### src/rtl/cyphertext_fetch_ctrl.sv
// Sequencer that walks the cyphertext/key ROM block by block and hands each
// registered block, plus the run's key, to the AES-128 decryption core.
module cyphertext_fetch_ctrl #(
  parameter int TEXT_WIDTH = 128,
  parameter int KEY_WIDTH  = 128,
  parameter int ADDR_WIDTH = 4,
  parameter int NUM_BLOCKS = 16
) (
  input  logic                  clk,
  input  logic                  rst_n,
  input  logic                  start_i,
  output logic [ADDR_WIDTH-1:0] pc_o,
  input  logic [TEXT_WIDTH-1:0] cyphertext_i,
  input  logic [KEY_WIDTH-1:0]  key_i,
  output logic [TEXT_WIDTH-1:0] text_o,
  output logic [KEY_WIDTH-1:0]  key_o,
  output logic [ADDR_WIDTH-1:0] blk_idx_o,
  output logic                  valid_o,
  input  logic                  ready_i,
  output logic                  busy_o,
  output logic                  done_o
);

  typedef enum logic [1:0] {
    IDLE  = 2'd0,
    FETCH = 2'd1,
    ISSUE = 2'd2,
    DONE  = 2'd3
  } state_t;

  localparam logic [ADDR_WIDTH-1:0] LAST_PC = ADDR_WIDTH'(NUM_BLOCKS - 1);

  state_t state, state_nxt;
  logic   handshake;
  logic   last_blk;

  assign handshake = valid_o & ready_i;
  assign last_blk  = (pc_o == LAST_PC);

  always_ff @(posedge clk) begin
    if (!rst_n) state <= IDLE;
    else        state <= state_nxt;
  end

  always_comb begin
    state_nxt = state;
    case (state)
      IDLE:    if (start_i) state_nxt = FETCH;
      FETCH:   state_nxt = ISSUE;
      ISSUE:   if (handshake) state_nxt = last_blk ? DONE : FETCH;
      DONE:    state_nxt = IDLE;
      default: state_nxt = IDLE;
    endcase
  end

  always_comb begin
    busy_o = (state != IDLE);
    done_o = (state == DONE);
  end

  // Block data is captured in FETCH and frozen through ISSUE until accepted;
  // the key is captured only on the first block so a run uses a single key.
  always_ff @(posedge clk) begin
    if (!rst_n) begin
      pc_o      <= '0;
      text_o    <= '0;
      key_o     <= '0;
      blk_idx_o <= '0;
      valid_o   <= 1'b0;
    end else begin
      case (state)
        IDLE: pc_o <= '0;
        FETCH: begin
          text_o    <= cyphertext_i;
          blk_idx_o <= pc_o;
          valid_o   <= 1'b1;
          if (pc_o == '0) key_o <= key_i;
        end
        ISSUE: begin
          if (handshake) begin
            valid_o <= 1'b0;
            if (!last_blk) pc_o <= pc_o + ADDR_WIDTH'(1);
          end
        end
        DONE: pc_o <= '0;
        default: pc_o <= '0;
      endcase
    end
  end

endmodule

### config.mk
export PLATFORM = asap7
export DESIGN_NAME = cyphertext_fetch_ctrl
export DESIGN_NICKNAME = d
export VERILOG_FILES = /design/src/rtl/cyphertext_fetch_ctrl.sv
export SDC_FILE = /design/constraint.sdc
export NUM_CORES = 1
export LEC_CHECK = 0
export BUFFER_PORTS_ARGS = -buffer_cell BUFx3_ASAP7_75t_R
export CAP_MARGIN = 20
export CORE_ASPECT_RATIO = 2
export CORE_MARGIN = 1.5
export CORE_UTILIZATION = 45
export CORNER = WC
export DETAILED_ROUTE_END_ITERATION = 10
export PLACE_DENSITY = 0.75
export SYNTH_ARGS = -nofsm -noshare
export SYNTH_HDL_FRONTEND = slang
export SYNTH_SLANG_ARGS = --single-unit
### constraint.sdc
# times in ps, capacitances in fF
create_clock -name clk -period 540 [get_ports clk]
set_clock_uncertainty 20 [all_clocks]
set_input_delay 27 -clock clk [delete_from_list [all_inputs] [get_ports clk]]
set_output_delay 27 -clock clk [all_outputs]
set_load 3 [all_outputs]
### asap7_excerpts/config.mk
# Some lines of asap7/config.mk
# The design's config.mk overrides what is set with ?=.
export DONT_USE_CELLS          = *x1p*_ASAP7* *xp*_ASAP7*
export DONT_USE_CELLS          += SDF* ICG*
export IO_PLACER_H             ?= M4
export IO_PLACER_V             ?= M5
export MIN_ROUTING_LAYER       ?= M2
export MIN_CLK_ROUTING_LAYER   ?= M4
export MAX_ROUTING_LAYER       ?= M7
### asap7_excerpts/tech.lef
# Some lines of asap7/lef/asap7_tech_1x_201209.lef
LAYER M1
  TYPE ROUTING ;
  DIRECTION VERTICAL ;
  PITCH 0.036 ;
  WIDTH 0.018 ;
END M1
LAYER M2
  TYPE ROUTING ;
  DIRECTION HORIZONTAL ;
  WIDTH 0.018 ;
  PITCH 0.045 0.036 ;
END M2
LAYER M3
  TYPE ROUTING ;
  DIRECTION VERTICAL ;
  PITCH 0.036 ;
  WIDTH 0.018 ;
END M3
LAYER M4
  TYPE ROUTING ;
  DIRECTION HORIZONTAL ;
  PITCH 0.048 ;
  WIDTH 0.024 ;
END M4
LAYER M5
  TYPE ROUTING ;
  DIRECTION VERTICAL ;
  PITCH 0.048 ;
  WIDTH 0.024 ;
END M5
LAYER M6
  TYPE ROUTING ;
  DIRECTION HORIZONTAL ;
  PITCH 0.064 ;
  WIDTH 0.032 ;
END M6
LAYER M7
  TYPE ROUTING ;
  DIRECTION VERTICAL ;
  PITCH 0.064 ;
  WIDTH 0.032 ;
  TYPE ROUTING ;
  DIRECTION VERTICAL ;
END M7
# Some lines of asap7/lef/asap7sc7p5t_28_R_1x_220121a.lef
SITE asap7sc7p5t
  CLASS CORE ;
  SIZE 0.054 BY 0.270 ;
END asap7sc7p5t
### asap7_excerpts/setRC.tcl
# Some lines of asap7/setRC.tcl
# Resistance in kohm and capacitance in fF, per um of wire. Final timing uses extracted values instead.
set_layer_rc -layer M2 -resistance 4.62311E-02 -capacitance 1.84542E-01
set_layer_rc -layer M3 -resistance 3.63251E-02 -capacitance 1.53955E-01
set_layer_rc -layer M4 -resistance 2.03083E-02 -capacitance 1.89434E-01
set_layer_rc -layer M5 -resistance 1.93005E-02 -capacitance 1.71593E-01
set_layer_rc -layer M6 -resistance 1.18619E-02 -capacitance 1.76146E-01
set_layer_rc -layer M7 -resistance 1.25311E-02 -capacitance 1.47030E-01
set_wire_rc -signal -resistance 3.23151E-02 -capacitance 1.73323E-01
set_wire_rc -clock -resistance 5.13971E-02 -capacitance 1.44549E-01
### asap7_excerpts/cells.lib
/* An excerpt, not the whole library; the values are those that the flow read. Cells: for some kinds
   of gate, the type with the most instances after synthesis of the first run. Some cells of the
   worst setup path after synthesis of the first run are included. Some of that path's arcs have
   their delay table, with only the index points near the path's slews and loads. Units and nominal
   conditions, the same in each file, are given once. Everything else is left out. */
/* asap7/lib/NLDM/asap7sc7p5t_INVBUF_RVT_SS_nldm_220122.lib.gz */
library (asap7sc7p5t_INVBUF_RVT_SS_nldm_211120) {
  delay_model : table_lookup;
  capacitive_load_unit (1,ff);
  leakage_power_unit : "1pW";
  time_unit : "1ps";
  voltage_unit : "1V";
  nom_temperature : 100;
  nom_voltage : 0.63;
  operating_conditions (PVT_0P63V_100C) {
    process : 1;
    temperature : 100;
    voltage : 0.63;
  }
  lu_table_template (delay_template_7x7_x1) {
    variable_1 : input_net_transition;
    variable_2 : total_output_net_capacitance;
  }
  cell (BUFx12f_ASAP7_75t_R) {
    area : 0.26244;
    pin (Y) {
      direction : output;
      function : "A";
      timing () {
        related_pin : "A";
        timing_sense : positive_unate;
        timing_type : combinational;
        cell_fall (delay_template_7x7_x1) {
          index_1 ("5, 10, 20, 40");
          index_2 ("5.76, 11.52, 23.04");
          values ( \
            "23.6918, 27.183, 32.9669", \
            "25.4986, 28.969, 34.8363", \
            "29.0593, 32.5401, 38.3437", \
            "35.9052, 39.4659, 45.3064" \
          );
        }
      }
    }
    pin (A) {
      direction : input;
      capacitance : 2.17579;
    }
  }
  cell (BUFx2_ASAP7_75t_R) {
    area : 0.0729;
    leakage_power () {
      value : 1885.9;
    }
    pin (Y) {
      direction : output;
      function : "A";
    }
    pin (A) {
      direction : input;
      capacitance : 0.5065;
    }
  }
  cell (INVx1_ASAP7_75t_R) {
    area : 0.04374;
    leakage_power () {
      value : 707.158;
    }
    pin (Y) {
      direction : output;
      function : "!A";
    }
    pin (A) {
      direction : input;
      capacitance : 0.578766;
    }
  }
  cell (INVx4_ASAP7_75t_R) {
    area : 0.08748;
    pin (Y) {
      direction : output;
      function : "!A";
      timing () {
        related_pin : "A";
        timing_sense : negative_unate;
        timing_type : combinational;
        cell_fall (delay_template_7x7_x1) {
          index_1 ("80, 160, 320");
          index_2 ("2.88, 5.76");
          values ( \
            "23.169, 31.2518", \
            "31.1597, 42.3885", \
            "41.7039, 57.6585" \
          );
        }
      }
    }
    pin (A) {
      direction : input;
      capacitance : 2.17094;
    }
  }
}
/* asap7/lib/NLDM/asap7sc7p5t_OA_RVT_SS_nldm_211120.lib.gz */
library (asap7sc7p5t_OA_RVT_SS_nldm_211120) {
  cell (OA211x2_ASAP7_75t_R) {
    area : 0.11664;
    leakage_power () {
      value : 2244.72;
    }
    pin (Y) {
      direction : output;
      function : "(A1 * B * C) + (A2 * B * C)";
    }
    pin (A1) {
      direction : input;
      capacitance : 0.452518;
    }
    pin (A2) {
      direction : input;
      capacitance : 0.481403;
    }
    pin (B) {
      direction : input;
      capacitance : 0.364942;
    }
    pin (C) {
      direction : input;
      capacitance : 0.375156;
    }
  }
}
/* asap7/lib/NLDM/asap7sc7p5t_SEQ_RVT_SS_nldm_220123.lib */
library (asap7sc7p5t_SEQ_RVT_SS_nldm_220123) {
  lu_table_template (delay_template_7x7) {
    variable_1 : input_net_transition;
    variable_2 : total_output_net_capacitance;
  }
  cell (DFFHQNx1_ASAP7_75t_R) {
    area : 0.2916;
    leakage_power () {
      value : 3148.24;
    }
    pin (QN) {
      direction : output;
      function : "IQN";
      timing () {
        related_pin : "CLK";
        timing_sense : non_unate;
        timing_type : rising_edge;
        cell_rise (delay_template_7x7) {
          index_1 ("5, 10");
          index_2 ("2.88, 5.76");
          values ( \
            "89.0468, 110.158", \
            "90.8545, 111.962" \
          );
        }
      }
    }
    pin (CLK) {
      direction : input;
      capacitance : 0.446638;
    }
    pin (D) {
      direction : input;
      capacitance : 0.524726;
    }
    ff (IQN,IQNN) {
      clocked_on : "CLK";
      next_state : "!D";
    }
  }
}
/* asap7/lib/NLDM/asap7sc7p5t_SIMPLE_RVT_SS_nldm_211120.lib.gz */
library (asap7sc7p5t_SIMPLE_RVT_SS_nldm_211120) {
  lu_table_template (delay_template_7x7_x1) {
    variable_1 : input_net_transition;
    variable_2 : total_output_net_capacitance;
  }
  cell (OR3x1_ASAP7_75t_R) {
    area : 0.08748;
    leakage_power () {
      value : 1201.74;
    }
    pin (Y) {
      direction : output;
      function : "(A) + (B) + (C)";
    }
    pin (A) {
      direction : input;
      capacitance : 0.549179;
    }
    pin (B) {
      direction : input;
      capacitance : 0.510903;
    }
    pin (C) {
      direction : input;
      capacitance : 0.511424;
    }
  }
  cell (OR5x1_ASAP7_75t_R) {
    area : 0.11664;
    pin (Y) {
      direction : output;
      function : "(A) + (B) + (C) + (D) + (E)";
      timing () {
        related_pin : "D";
        timing_sense : positive_unate;
        timing_type : combinational;
        cell_fall (delay_template_7x7_x1) {
          index_1 ("20, 40");
          index_2 ("0.72, 1.44");
          values ( \
            "72.6214, 79.7066", \
            "75.9131, 82.9926" \
          );
        }
      }
    }
    pin (A) {
      direction : input;
      capacitance : 0.483058;
    }
    pin (B) {
      direction : input;
      capacitance : 0.434739;
    }
    pin (C) {
      direction : input;
      capacitance : 0.433194;
    }
    pin (D) {
      direction : input;
      capacitance : 0.434474;
    }
    pin (E) {
      direction : input;
      capacitance : 0.47167;
    }
  }
}
---- The excerpt's cells in the synthesized netlist of the first run ----
instances and area
  library cell      count  area (µm²)
  DFFHQNx1          267    77.857
  INVx1             267    11.679
  OA211x2           264    30.793
  BUFx2             214    15.601
  OR3x1             134    11.722
  BUFx12f           14     3.674
  OR5x1             1      0.117
  INVx4             1      0.087
  other types (18)  296    33.301
  all cells         1458   184.831

---- Cell delays on the worst setup path before layout of the first run ----
No wires, ideal clock.
launch
  kind .................................... reg2reg
  launch clock arrival .................... 0.0 ps
arcs
  library cell  pins     edge in and out  input transition (ps)  fanout  load (fF)  arc delay (ps)  output arrival (ps)
  DFFHQNx1      CLK->QN  rise->rise       0.0                    5       4.53       99.3            99.3
  INVx4         A->Y     rise->fall       80.7                   5       4.87       28.9            128.2
  OR5x1         D->Y     fall->fall       30.8                   1       1.12       78.3            206.5
  BUFx6f        A->Y     fall->fall       30.9                   4       7.03       37.2            243.7
  BUFx12f       A->Y     fall->fall       19.4                   10      21.75      37.5            281.2
  BUFx12f       A->Y     fall->fall       27.0                   10      9.24       33.6            314.7
  NAND2x1       B->Y     fall->rise       16.1                   1       0.36       13.8            328.5
  OA211x2       B->Y     rise->rise       23.3                   1       1.12       42.3            370.8
  BUFx6f        A->Y     rise->rise       20.4                   1       0.52       23.1            394.0
end of the path
  data arrival time ....................... 394.0 ps
  data required time ...................... 493.2 ps
  slack ................................... 99.2 ps

==> flow_metrics.env, run 1 <==
export IMPL_core_area_sq_um=406
export IMPL_drive_above_1_share_pct=64.8
export IMPL_worst_slack_ps=16.6
export IMPL_fin_tns_setup_ps=0
export IMPL_route_detailed_drc=0
export IMPL_clk_pin_slew_ps=28
export IMPL_ys_top_cells_by_count="267 x DFFHQNx1, 267 x INVx1, 264 x OA211x2"
export IMPL_htreeDepth=1
export IMPL_grt_max_degree=101
export IMPL_worstPathRequired_ps=614
export IMPL_avgSynthCellArea_sq_um=0.127
export IMPL_regArea_sq_um=77.9
export IMPL_grt_pass1_wl_um=7640
export IMPL_synth_top_area_share_pct=42.1
export IMPL_place_ws_ps=56.9
export IMPL_rr_endpoint="key_o[80]$_SDFFE_PN0P_"
export IMPL_layout_nets=2571
export IMPL_grt_setup_unrepaired="no"
export IMPL_drt_total_wl_um=5740
export IMPL_worstMarginPinSlew_ps=240
export IMPL_setup_viol=0
export IMPL_crit_type="flip-flop to flip-flop"
export IMPL_first_iter_violations=330
export IMPL_ys_top_cells_by_area="DFFHQNx1 42%, OA211x2 17%, BUFx6f 9.5%, BUFx2 8.4%, OR3x1 6.3%"
export IMPL_synth_xor_area_share_pct=0
export IMPL_final_hold_violation_count=0
export IMPL_ys_seq_elements=267
export IMPL_viasPerCell=6.50
export IMPL_hold_path_class="input port to flip-flop"
export IMPL_slew_headroom_pct=25.1
export IMPL_fmaxAchievable_ghz=1.91
export IMPL_cts_sinks=267
export IMPL_antenna_cells=0
export IMPL_syn_instance_count=1458
export IMPL_synth_compound_area_share_pct=17.3
export IMPL_first_pass_iters=4
export IMPL_synth_cell_type_count=26
export IMPL_vdd_drop_max_v=0.00235
export IMPL_vias=16400
export IMPL_start_util_pct=45.6
export IMPL_min_period_over_period_pct=96.9
export IMPL_antenna_left=0
export IMPL_power_density_nw_per_um2=4590
export IMPL_ff2ff_path_depth=6
export IMPL_wl_per_cell_um=2.27
export IMPL_place_gp_congestion=0.593
export IMPL_fillCellCount=1501
export IMPL_yosysWarningCount=1
export IMPL_cts_resized=0
export IMPL_synth_top_area_cell="DFFHQNx1"
export IMPL_worstPathArrival_ps=598
export IMPL_ios=527
export IMPL_grt_pass1_vias=13900
export IMPL_dieArea_sq_um=549
export IMPL_clk_latency_ps=117
export IMPL_hold_worst_slack_ps=5.29
export IMPL_worst_setup_path_start_kind="flip-flop"
export IMPL_p_leak_uw=3.65
export IMPL_globalRouteOverflowTotal=0
export IMPL_fp_dieW_um=17.3
export IMPL_startpoint="pc_o[0]$_SDFFE_PN0P_"
export IMPL_period_minus_slack_ps=523
export IMPL_grt_usage_pct=10.7
export IMPL_dieHeight_um=31.7
export IMPL_critPathMaxFanout=16
export IMPL_multi_input_area_sq_um=56.8
export IMPL_rows=105
export IMPL_cap_violations=0
export IMPL_cts_root_buf="BUFx8"
export IMPL_synthSimpleGateAreaFrac_pct=13.4
export IMPL_area_growth_pct=37.5
export IMPL_synth_fa_ha_area_share_pct=0
export IMPL_syn_num_nets=1718
export IMPL_synth_seq_area_share_pct=42.1
export IMPL_numPortBuffers=526
export IMPL_synthesis_area_sq_um=185
export IMPL_outcome="complete, no violations"
export IMPL_worstSetupEndpointType="flip-flop"
export IMPL_synthArstFlopShare_pct=0
export IMPL_synth_top_flop_cell="DFFHQNx1"
export IMPL_tritoncts="done"
export IMPL_synth_comb_area_leader="buffers and inverters"
export IMPL_dp_hpwl_um=3460
export IMPL_r2r_slack_ps=17
export IMPL_report_final_slew_viol_count=0
export IMPL_cts_made_buffers=15
export IMPL_cts_buffer_depth=3
export IMPL_r2r_start="pc_o[0]$_SDFFE_PN0P_"
export IMPL_endpoint="key_o[80]$_SDFFE_PN0P_"
-- where the power goes --
part           switching [uW]  leakage, uW  internal [uW]
sequential               18.3        0.724            512
clock                     162        0.113            150
combinational             142         2.82            177
total                     323         3.65            839
-- worst min-delay path by stage --
stage | startpoint | cells past startpoint | end
after floorplan | ready_i | 2 | valid_o$_SDFFE_PN0P_
after global placement | ready_i | 3 | valid_o$_SDFFE_PN0P_
after detailed placement | ready_i | 3 | valid_o$_SDFFE_PN0P_
after CTS | key_i[109] | 2 | key_o[109]$_SDFFE_PN0P_
after global routing | cyphertext_i[119] | 5 | text_o[119]$_SDFFE_PN0P_
final | cyphertext_i[101] | 5 | text_o[101]$_SDFFE_PN0P_
-- layer usage --
metal | GRT usage [%] | wire, um | vias to the layer above
M1 | - | - | 6142
M2 | 23.4 | 1920 | 8454
M3 | 19.0 | 2570 | 1699
M4 | 7.99 | 1070 | 150
M5 | 2.51 | 178 | 0
M6 | 0 | 0 | 0
M7 | 0 | 0 | -
-- critical path, cell delays in order (launching register included) --
cell and delay (ps):
DFFHQNx1 111, INVx4 25, OR5x1 134, BUFx2 93, NAND2x1 35, OA211x2 46, BUFx2 28
-- layout by cell type (no fill, tap or decap), types with 3 or more instances in the layout --
master,netlist,layout
AO21x1,3,3
BUFx6f,120,7
BUFx16f,0,12
OA211x2,264,264
OR3x1,134,134
INVx3,1,3
BUFx3,15,533
INVx1,267,267
BUFx2,214,660
DFFHQNx1,267,266
AND3x1,3,3
BUFx8,0,3
NOR2x1,3,3
AND2x2,6,6
NAND2x1,131,131
-- repair_timing --
| item | CTS | global route |
|---|---|---|
| hold endpoints to repair | 262 | 134 |
| setup buffers | 0 | 0 |
| hold buffers | 379 | 271 |
| setup endpoints to repair | 0 | 0 |
-- logic make-up (layout without fill, tap and decap cells) --
family | count (synthesis) | in the layout
AOI/OAI and AO/OA | 274 | 274
buffers and inverters | 635 | 1496
DFF | 267 | 267
and+or+nand+nor | 282 | 282
-- layout make-up --
| type | instances | share of cell area (%) |
|---|---|---|
| Timing Repair Buffer | 1201 | 37.7 |
| Clock inverter | 7 | 0.338 |
| Clock buffer | 18 | 1.88 |
| Tap cell | 210 | 2.41 |
| Sequential cell | 267 | 30.6 |
| Multi-Input combinational cell | 556 | 22.3 |
| Inverter | 270 | 4.69 |
-- stage by stage --
stage	cell area [sq um]	power (uW)	cells	util, %
finish	254	1170	2529	62.7
global route	254	1190	2529	62.7
CTS	234	1130	2258	57.8
detailed placement	201	790	1854	49.6
global placement	201	788	1854	49.6
floorplan	185	755	1458	-
-- flip-flops by register name, indices dropped and copies added (netlist names) --
name / count
blk_idx_o: 4
key_o: 128
pc_o: 4
state: 2
text_o: 128
valid_o: 1
No activity file was read; power rests on OpenSTA's default activity.
==> inputs of run 2 (changes only) <==
- CORE_UTILIZATION: 45 -> 30
- PLACE_DENSITY: 0.75 -> 0.55
- TNS_END_PERCENT: not set -> 20
- clock period: 540 -> 665 ps (I/O delays scaled with it)
==> flow_metrics.env, run 2 (synthesized netlist as in run 1, its figures left out) <==
export IMPL_m3WireLength_um=2300
export IMPL_p_leak_uw=3.68
export IMPL_globalRouteOverflowTotal=0
export IMPL_largest_registers="key_o: 128 flops, text_o: 128 flops"
export IMPL_core_area_sq_um=609
export IMPL_setup_viol=0
export IMPL_clk_latency_ps=123
export IMPL_cts_sinks=267
export IMPL_ios=527
export IMPL_place_area_sq_um=202
export IMPL_wl_per_cell_um=2.12
export IMPL_intPower_uw=702
export IMPL_grt_pass1_vias=13600
export IMPL_power_density_nw_per_um2=3770
export IMPL_fillCellCount=2689
export IMPL_grt_max_degree=105
export IMPL_report_final_slew_viol_count=0
export IMPL_cts_root_buf="BUFx8"
export IMPL_first_iter_violations=366
export IMPL_dp_hpwl_um=3730
export IMPL_worst_setup_path_start_kind="flip-flop"
export IMPL_comb_power_share_pct=26.8
export IMPL_worstPathRequired_ps=749
export IMPL_htreeDepth=1
export IMPL_grt_pass1_wl_um=7870
export IMPL_period_minus_slack_ps=595
export IMPL_fp_dieW_um=20.6
export IMPL_rows=129
export IMPL_wl_m4_um=948
export IMPL_fmaxAchievable_ghz=1.68
export IMPL_worstMarginPinSlew_ps=266
export IMPL_critPathMaxFanout=69
export IMPL_worstSetupEndpointType="flip-flop"
export IMPL_vdd_drop_max_v=0.00170
export IMPL_postCtsSetupRepairBufs=0
export IMPL_viasPerCell=6.04
export IMPL_area_growth_pct=38.9
export IMPL_dieArea_sq_um=783
export IMPL_fin_area_sq_um=257
export IMPL_tritoncts="done"
export IMPL_cts_made_buffers=16
export IMPL_routedLengthm2_um=2010
export IMPL_antenna_left=0
export IMPL_drive_above_1_share_pct=65.0
export IMPL_drt_total_wl_um=5490
export IMPL_power_frac_clock_pct=28.7
export IMPL_switchingPower_uw=262
export IMPL_slew_headroom_pct=16.7
export IMPL_hold_worst_slack_ps=5.30
export IMPL_antenna_cells=0
export IMPL_first_pass_iters=4
export IMPL_cts_resized=0
export IMPL_dieHeight_um=38.1
export IMPL_p_total_uw=967
export IMPL_route_detailed_drc=0
export IMPL_fin_tns_setup_ps=0
export IMPL_layout_nets=2580
export IMPL_cts_buffer_depth=3
export IMPL_cap_violations=0
export IMPL_hold_path_class="input port to flip-flop"
export IMPL_final_cell_mix="675 x BUFx2, 531 x BUFx3, 267 x INVx1, 266 x DFFHQNx1, 264 x OA211x2"
export IMPL_outcome="complete, no violations"
export IMPL_p_sw_share_pct=27.1
export IMPL_vias=15600
export IMPL_numPortBuffers=526
export IMPL_cts_hold_buffers_added=385
export IMPL_start_util_pct=30.3
export IMPL_worstPathArrival_ps=679
export IMPL_final_common_cell="BUFx2"
export IMPL_crit_type="flip-flop to flip-flop"
export IMPL_grt_setup_unrepaired="no"
export IMPL_final_hold_violation_count=0
export IMPL_grt_usage_pct=7.81
export IMPL_clk_pin_slew_ps=28
export IMPL_place_gp_congestion=0.594
export IMPL_pwr_share_seq_pct=44.5
export IMPL_min_period_over_period_pct=89.5
run 2: changes by cell type in the layout (fill, tap and decap cells not counted), sizes merged:
cell	change
INV	-3
BUF	+14
run 2: metrics by stage:
stage | utilization, % | worst slack (ps) | std cells
2_1_floorplan | - | 224 | 1458
3_3_place_gp | 33.1 | 126 | 1894
3_5_place_dp | 33.1 | 116 | 1894
4_1_cts | 38.8 | 92.1 | 2307
5_1_grt | 42.1 | 52.5 | 2588
6_report | 42.1 | 69.7 | 2588
run 2: critical path, stage by stage (launching register included):
cell,delay (ps)
DFFHQNx1,129
INVx4,56
OR5x1,114
BUFx5,105
NAND2x1,43
OA211x2,47
BUFx2,29
run 2: layout make-up:
| class | count | area (sq um) | area share, % |
|---|---|---|---|
| sequential | 267 | 77.9 | 30.3 |
| tap | 258 | 7.52 | 2.93 |
| inverter | 270 | 11.9 | 4.64 |
| multi-input combinational | 556 | 56.8 | 22.1 |
| clock inverter | 4 | 0.656 | 0.256 |
| timing repair buffer | 1209 | 96.3 | 37.5 |
| clock buffer | 24 | 5.70 | 2.22 |
run 2: path summary, 6_finish.rpt:
check | startpoint | to | slack (ps) | cells after the start
worst max-delay path | state[1]$_SDFFE_PN0P_ | key_o[93]$_SDFFE_PN0P_ | 70 | 6
worst min-delay path | cyphertext_i[63] | text_o[63]$_SDFFE_PN0P_ | 5 | 5
worst max register to register | state[1]$_SDFFE_PN0P_ | key_o[93]$_SDFFE_PN0P_ | 70 | 6
worst min register to register | pc_o[3]$_SDFFE_PN0P_ | pc_o[3]$_SDFFE_PN0P_ | 85 | 1
run 2: power by group through the flow:
stage	sequential [uW]	combinational (uW)	clock (uW)
after floorplan	441	173	0
after global placement	442	200	0
after detailed placement	442	200	0
after CTS	430	236	284
after global routing	431	271	294
final	430	260	277
run 2: metal layers:
layer  GRT usage (%)  vias up  part of all wire, %
M2              16.6     7983                   37
M1                 -     6162                    -
M5              2.35        4                  3.9
M4              6.22      181                   17
M7                 0        -                    0
M3              13.5     1298                   42
M6                 0        0                0.073
==> inputs of run 3 (changes only) <==
==> constraint.sdc (replaced) <==
# times in ps, capacitances in fF
create_clock -name clk -period 665 [get_ports clk]
set_clock_uncertainty 20 [all_clocks]
set_input_delay 66.5 -clock clk [delete_from_list [all_inputs] [get_ports clk]]
set_output_delay 66.5 -clock clk [all_outputs]
set_load 3 [all_outputs]
==> flow_metrics.env, run 3 (synthesized netlist as in run 1, its figures left out) <==
export IMPL_outcome="finished, violations left"
export IMPL_violations="hold timing"
export IMPL_report_final_slew_viol_count=0
export IMPL_crit_type="flip-flop to flip-flop"
export IMPL_place_area_sq_um=202
export IMPL_vias=14300
export IMPL_numPortBuffers=526
export IMPL_critPathMaxFanout=87
export IMPL_crit_path_max_incr_delay_ps=130
export IMPL_worst_setup_path_start_kind="flip-flop"
export IMPL_grt_pass1_wl_um=7780
export IMPL_p_total_uw=914
export IMPL_antenna_cells=0
export IMPL_cts_buffer_depth=3
export IMPL_worstPathRequired_ps=736
export IMPL_crit_chain="INVx4 -> OR5x1 -> BUFx6f -> NAND2x1 -> OA211x2"
export IMPL_pwr_share_seq_pct=47.0
export IMPL_cts_hold_buffers_added=384
export IMPL_grt_max_degree=123
export IMPL_m3WireLength_um=2080
export IMPL_p_leak_uw=3.28
export IMPL_wl_m4_um=912
export IMPL_final_common_cell="BUFx3"
export IMPL_hold_path_class="input port to flip-flop"
export IMPL_cts_made_buffers=15
export IMPL_postCtsSetupRepairBufs=0
export IMPL_period_minus_slack_ps=553
export IMPL_core_area_sq_um=609
export IMPL_cp_depth=5
export IMPL_place_gp_congestion=0.584
export IMPL_dieHeight_um=38.1
export IMPL_fin_area_sq_um=235
export IMPL_largest_registers="key_o: 128 flops, text_o: 128 flops"
export IMPL_wl_per_cell_um=2.26
export IMPL_fin_tns_setup_ps=0
export IMPL_final_hold_violation_count=1
export IMPL_grt_pass1_vias=13400
export IMPL_slew_headroom_pct=9.15
export IMPL_cap_violations=0
export IMPL_critPathBufInv=2
export IMPL_drt_total_wl_um=5210
export IMPL_cts_resized=0
export IMPL_worstPathArrival_ps=624
export IMPL_hold_worst_slack_ps=-0.590
export IMPL_cts_sinks=267
export IMPL_htreeDepth=1
export IMPL_cts_root_buf="BUFx8"
export IMPL_layout_nets=2301
export IMPL_first_iter_violations=271
export IMPL_endpoint="key_o[17]$_SDFFE_PN0P_"
export IMPL_min_period_over_period_pct=83.1
export IMPL_viasPerCell=6.18
export IMPL_cp_top_family="simple AND/OR/NAND/NOR gates"
export IMPL_fmaxAchievable_ghz=1.81
export IMPL_worstSetupEndpointType="flip-flop"
export IMPL_dp_hpwl_um=3760
export IMPL_routedLengthm2_um=2010
export IMPL_tritoncts="done"
export IMPL_grt_setup_unrepaired="no"
export IMPL_rows=129
export IMPL_vdd_drop_max_v=0.00203
export IMPL_clk_pin_slew_ps=27
export IMPL_intPower_uw=664
export IMPL_switchingPower_uw=247
export IMPL_power_density_nw_per_um2=3880
export IMPL_worstMarginPinSlew_ps=291
export IMPL_grt_usage_pct=7.69
export IMPL_ios=527
export IMPL_power_frac_clock_pct=27.5
export IMPL_route_detailed_drc=0
export IMPL_dieArea_sq_um=783
export IMPL_r2r_start="state[1]$_SDFFE_PN0P_"
export IMPL_startpoint="state[1]$_SDFFE_PN0P_"
export IMPL_comb_power_share_pct=25.4
export IMPL_globalRouteOverflowTotal=0
export IMPL_fp_dieW_um=20.6
export IMPL_clk_latency_ps=121
export IMPL_area_growth_pct=27.4
export IMPL_ff2ff_path_depth=5
export IMPL_antenna_left=0
export IMPL_crit_slowest_cell="DFFHQNx1"
export IMPL_final_cell_mix="530 x BUFx3, 397 x BUFx2, 267 x INVx1, 266 x DFFHQNx1, 264 x OA211x2"
export IMPL_r2r_slack_ps=113
export IMPL_fillCellCount=2740
export IMPL_p_sw_share_pct=27.0
export IMPL_first_pass_iters=6
export IMPL_rr_endpoint="key_o[17]$_SDFFE_PN0P_"
export IMPL_start_util_pct=30.3
export IMPL_setup_viol=0
export IMPL_drive_above_1_share_pct=60.2
run 3: changes by cell type in the layout (fill, tap and decap cells not counted), sizes merged:
cell | previous run | this run
BUF | 1233 | 952
CKINVDC | 1 | 0
run 3: final cells by class:
class / count / area, sq um / area share, %
clock buffer: 21 / 4.99 / 2.12
multi-input combinational: 556 / 56.8 / 24.1
clock inverter: 3 / 0.306 / 0.130
sequential: 267 / 77.9 / 33.1
tap: 258 / 7.52 / 3.20
inverter: 270 / 11.9 / 5.06
timing repair buffer: 931 / 76.0 / 32.3
run 3: metrics by stage:
stage	hold slack, ps	worst slack, ps	instances	utilization (%)
after floorplan	70.3	224	1458	-
after global placement	86.1	136	1893	33.1
after detailed placement	84.1	124	1893	33.1
after CTS	-6.10	123	2301	38.6
after global routing	1.77	93.7	2306	38.6
final	-0.590	113	2306	38.6
run 3: power groups by stage:
stage / Clock [uW] / Sequential (uW) / Combinational (uW)
finish: 251 / 430 / 233
global route: 270 / 431 / 244
CTS: 259 / 430 / 233
detailed placement: 0 / 442 / 200
global placement: 0 / 442 / 199
floorplan: 0 / 441 / 173
run 3: how the worst min path moves through the flow:
stage               slack (ps)                 start                      end  depth (start not counted)
floorplan                   70               ready_i     valid_o$_SDFFE_PN0P_                          2
global placement            86  pc_o[3]$_SDFFE_PN0P_     pc_o[3]$_SDFFE_PN0P_                          1
detailed placement          84  pc_o[3]$_SDFFE_PN0P_     pc_o[3]$_SDFFE_PN0P_                          1
CTS                         -6      cyphertext_i[69]  text_o[69]$_SDFFE_PN0P_                          3
global route                 2                 rst_n     pc_o[3]$_SDFFE_PN0P_                          3
finish                    -0.6                 rst_n     pc_o[3]$_SDFFE_PN0P_                          3
run 3: metal layers:
layer,vias up,global-route usage [%]
M6,0,0
M7,-,0
M2,7398,16.9
M4,170,5.86
M5,6,2.13
M3,1080,13.2
M1,5601,-
run 3: worst reg2reg max path, stage delays in order, from the launching register on:
cell and delay, ps:
DFFHQNx1 130, INVx4 48, OR5x1 107, BUFx6f 74, NAND2x1 99, OA211x2 47
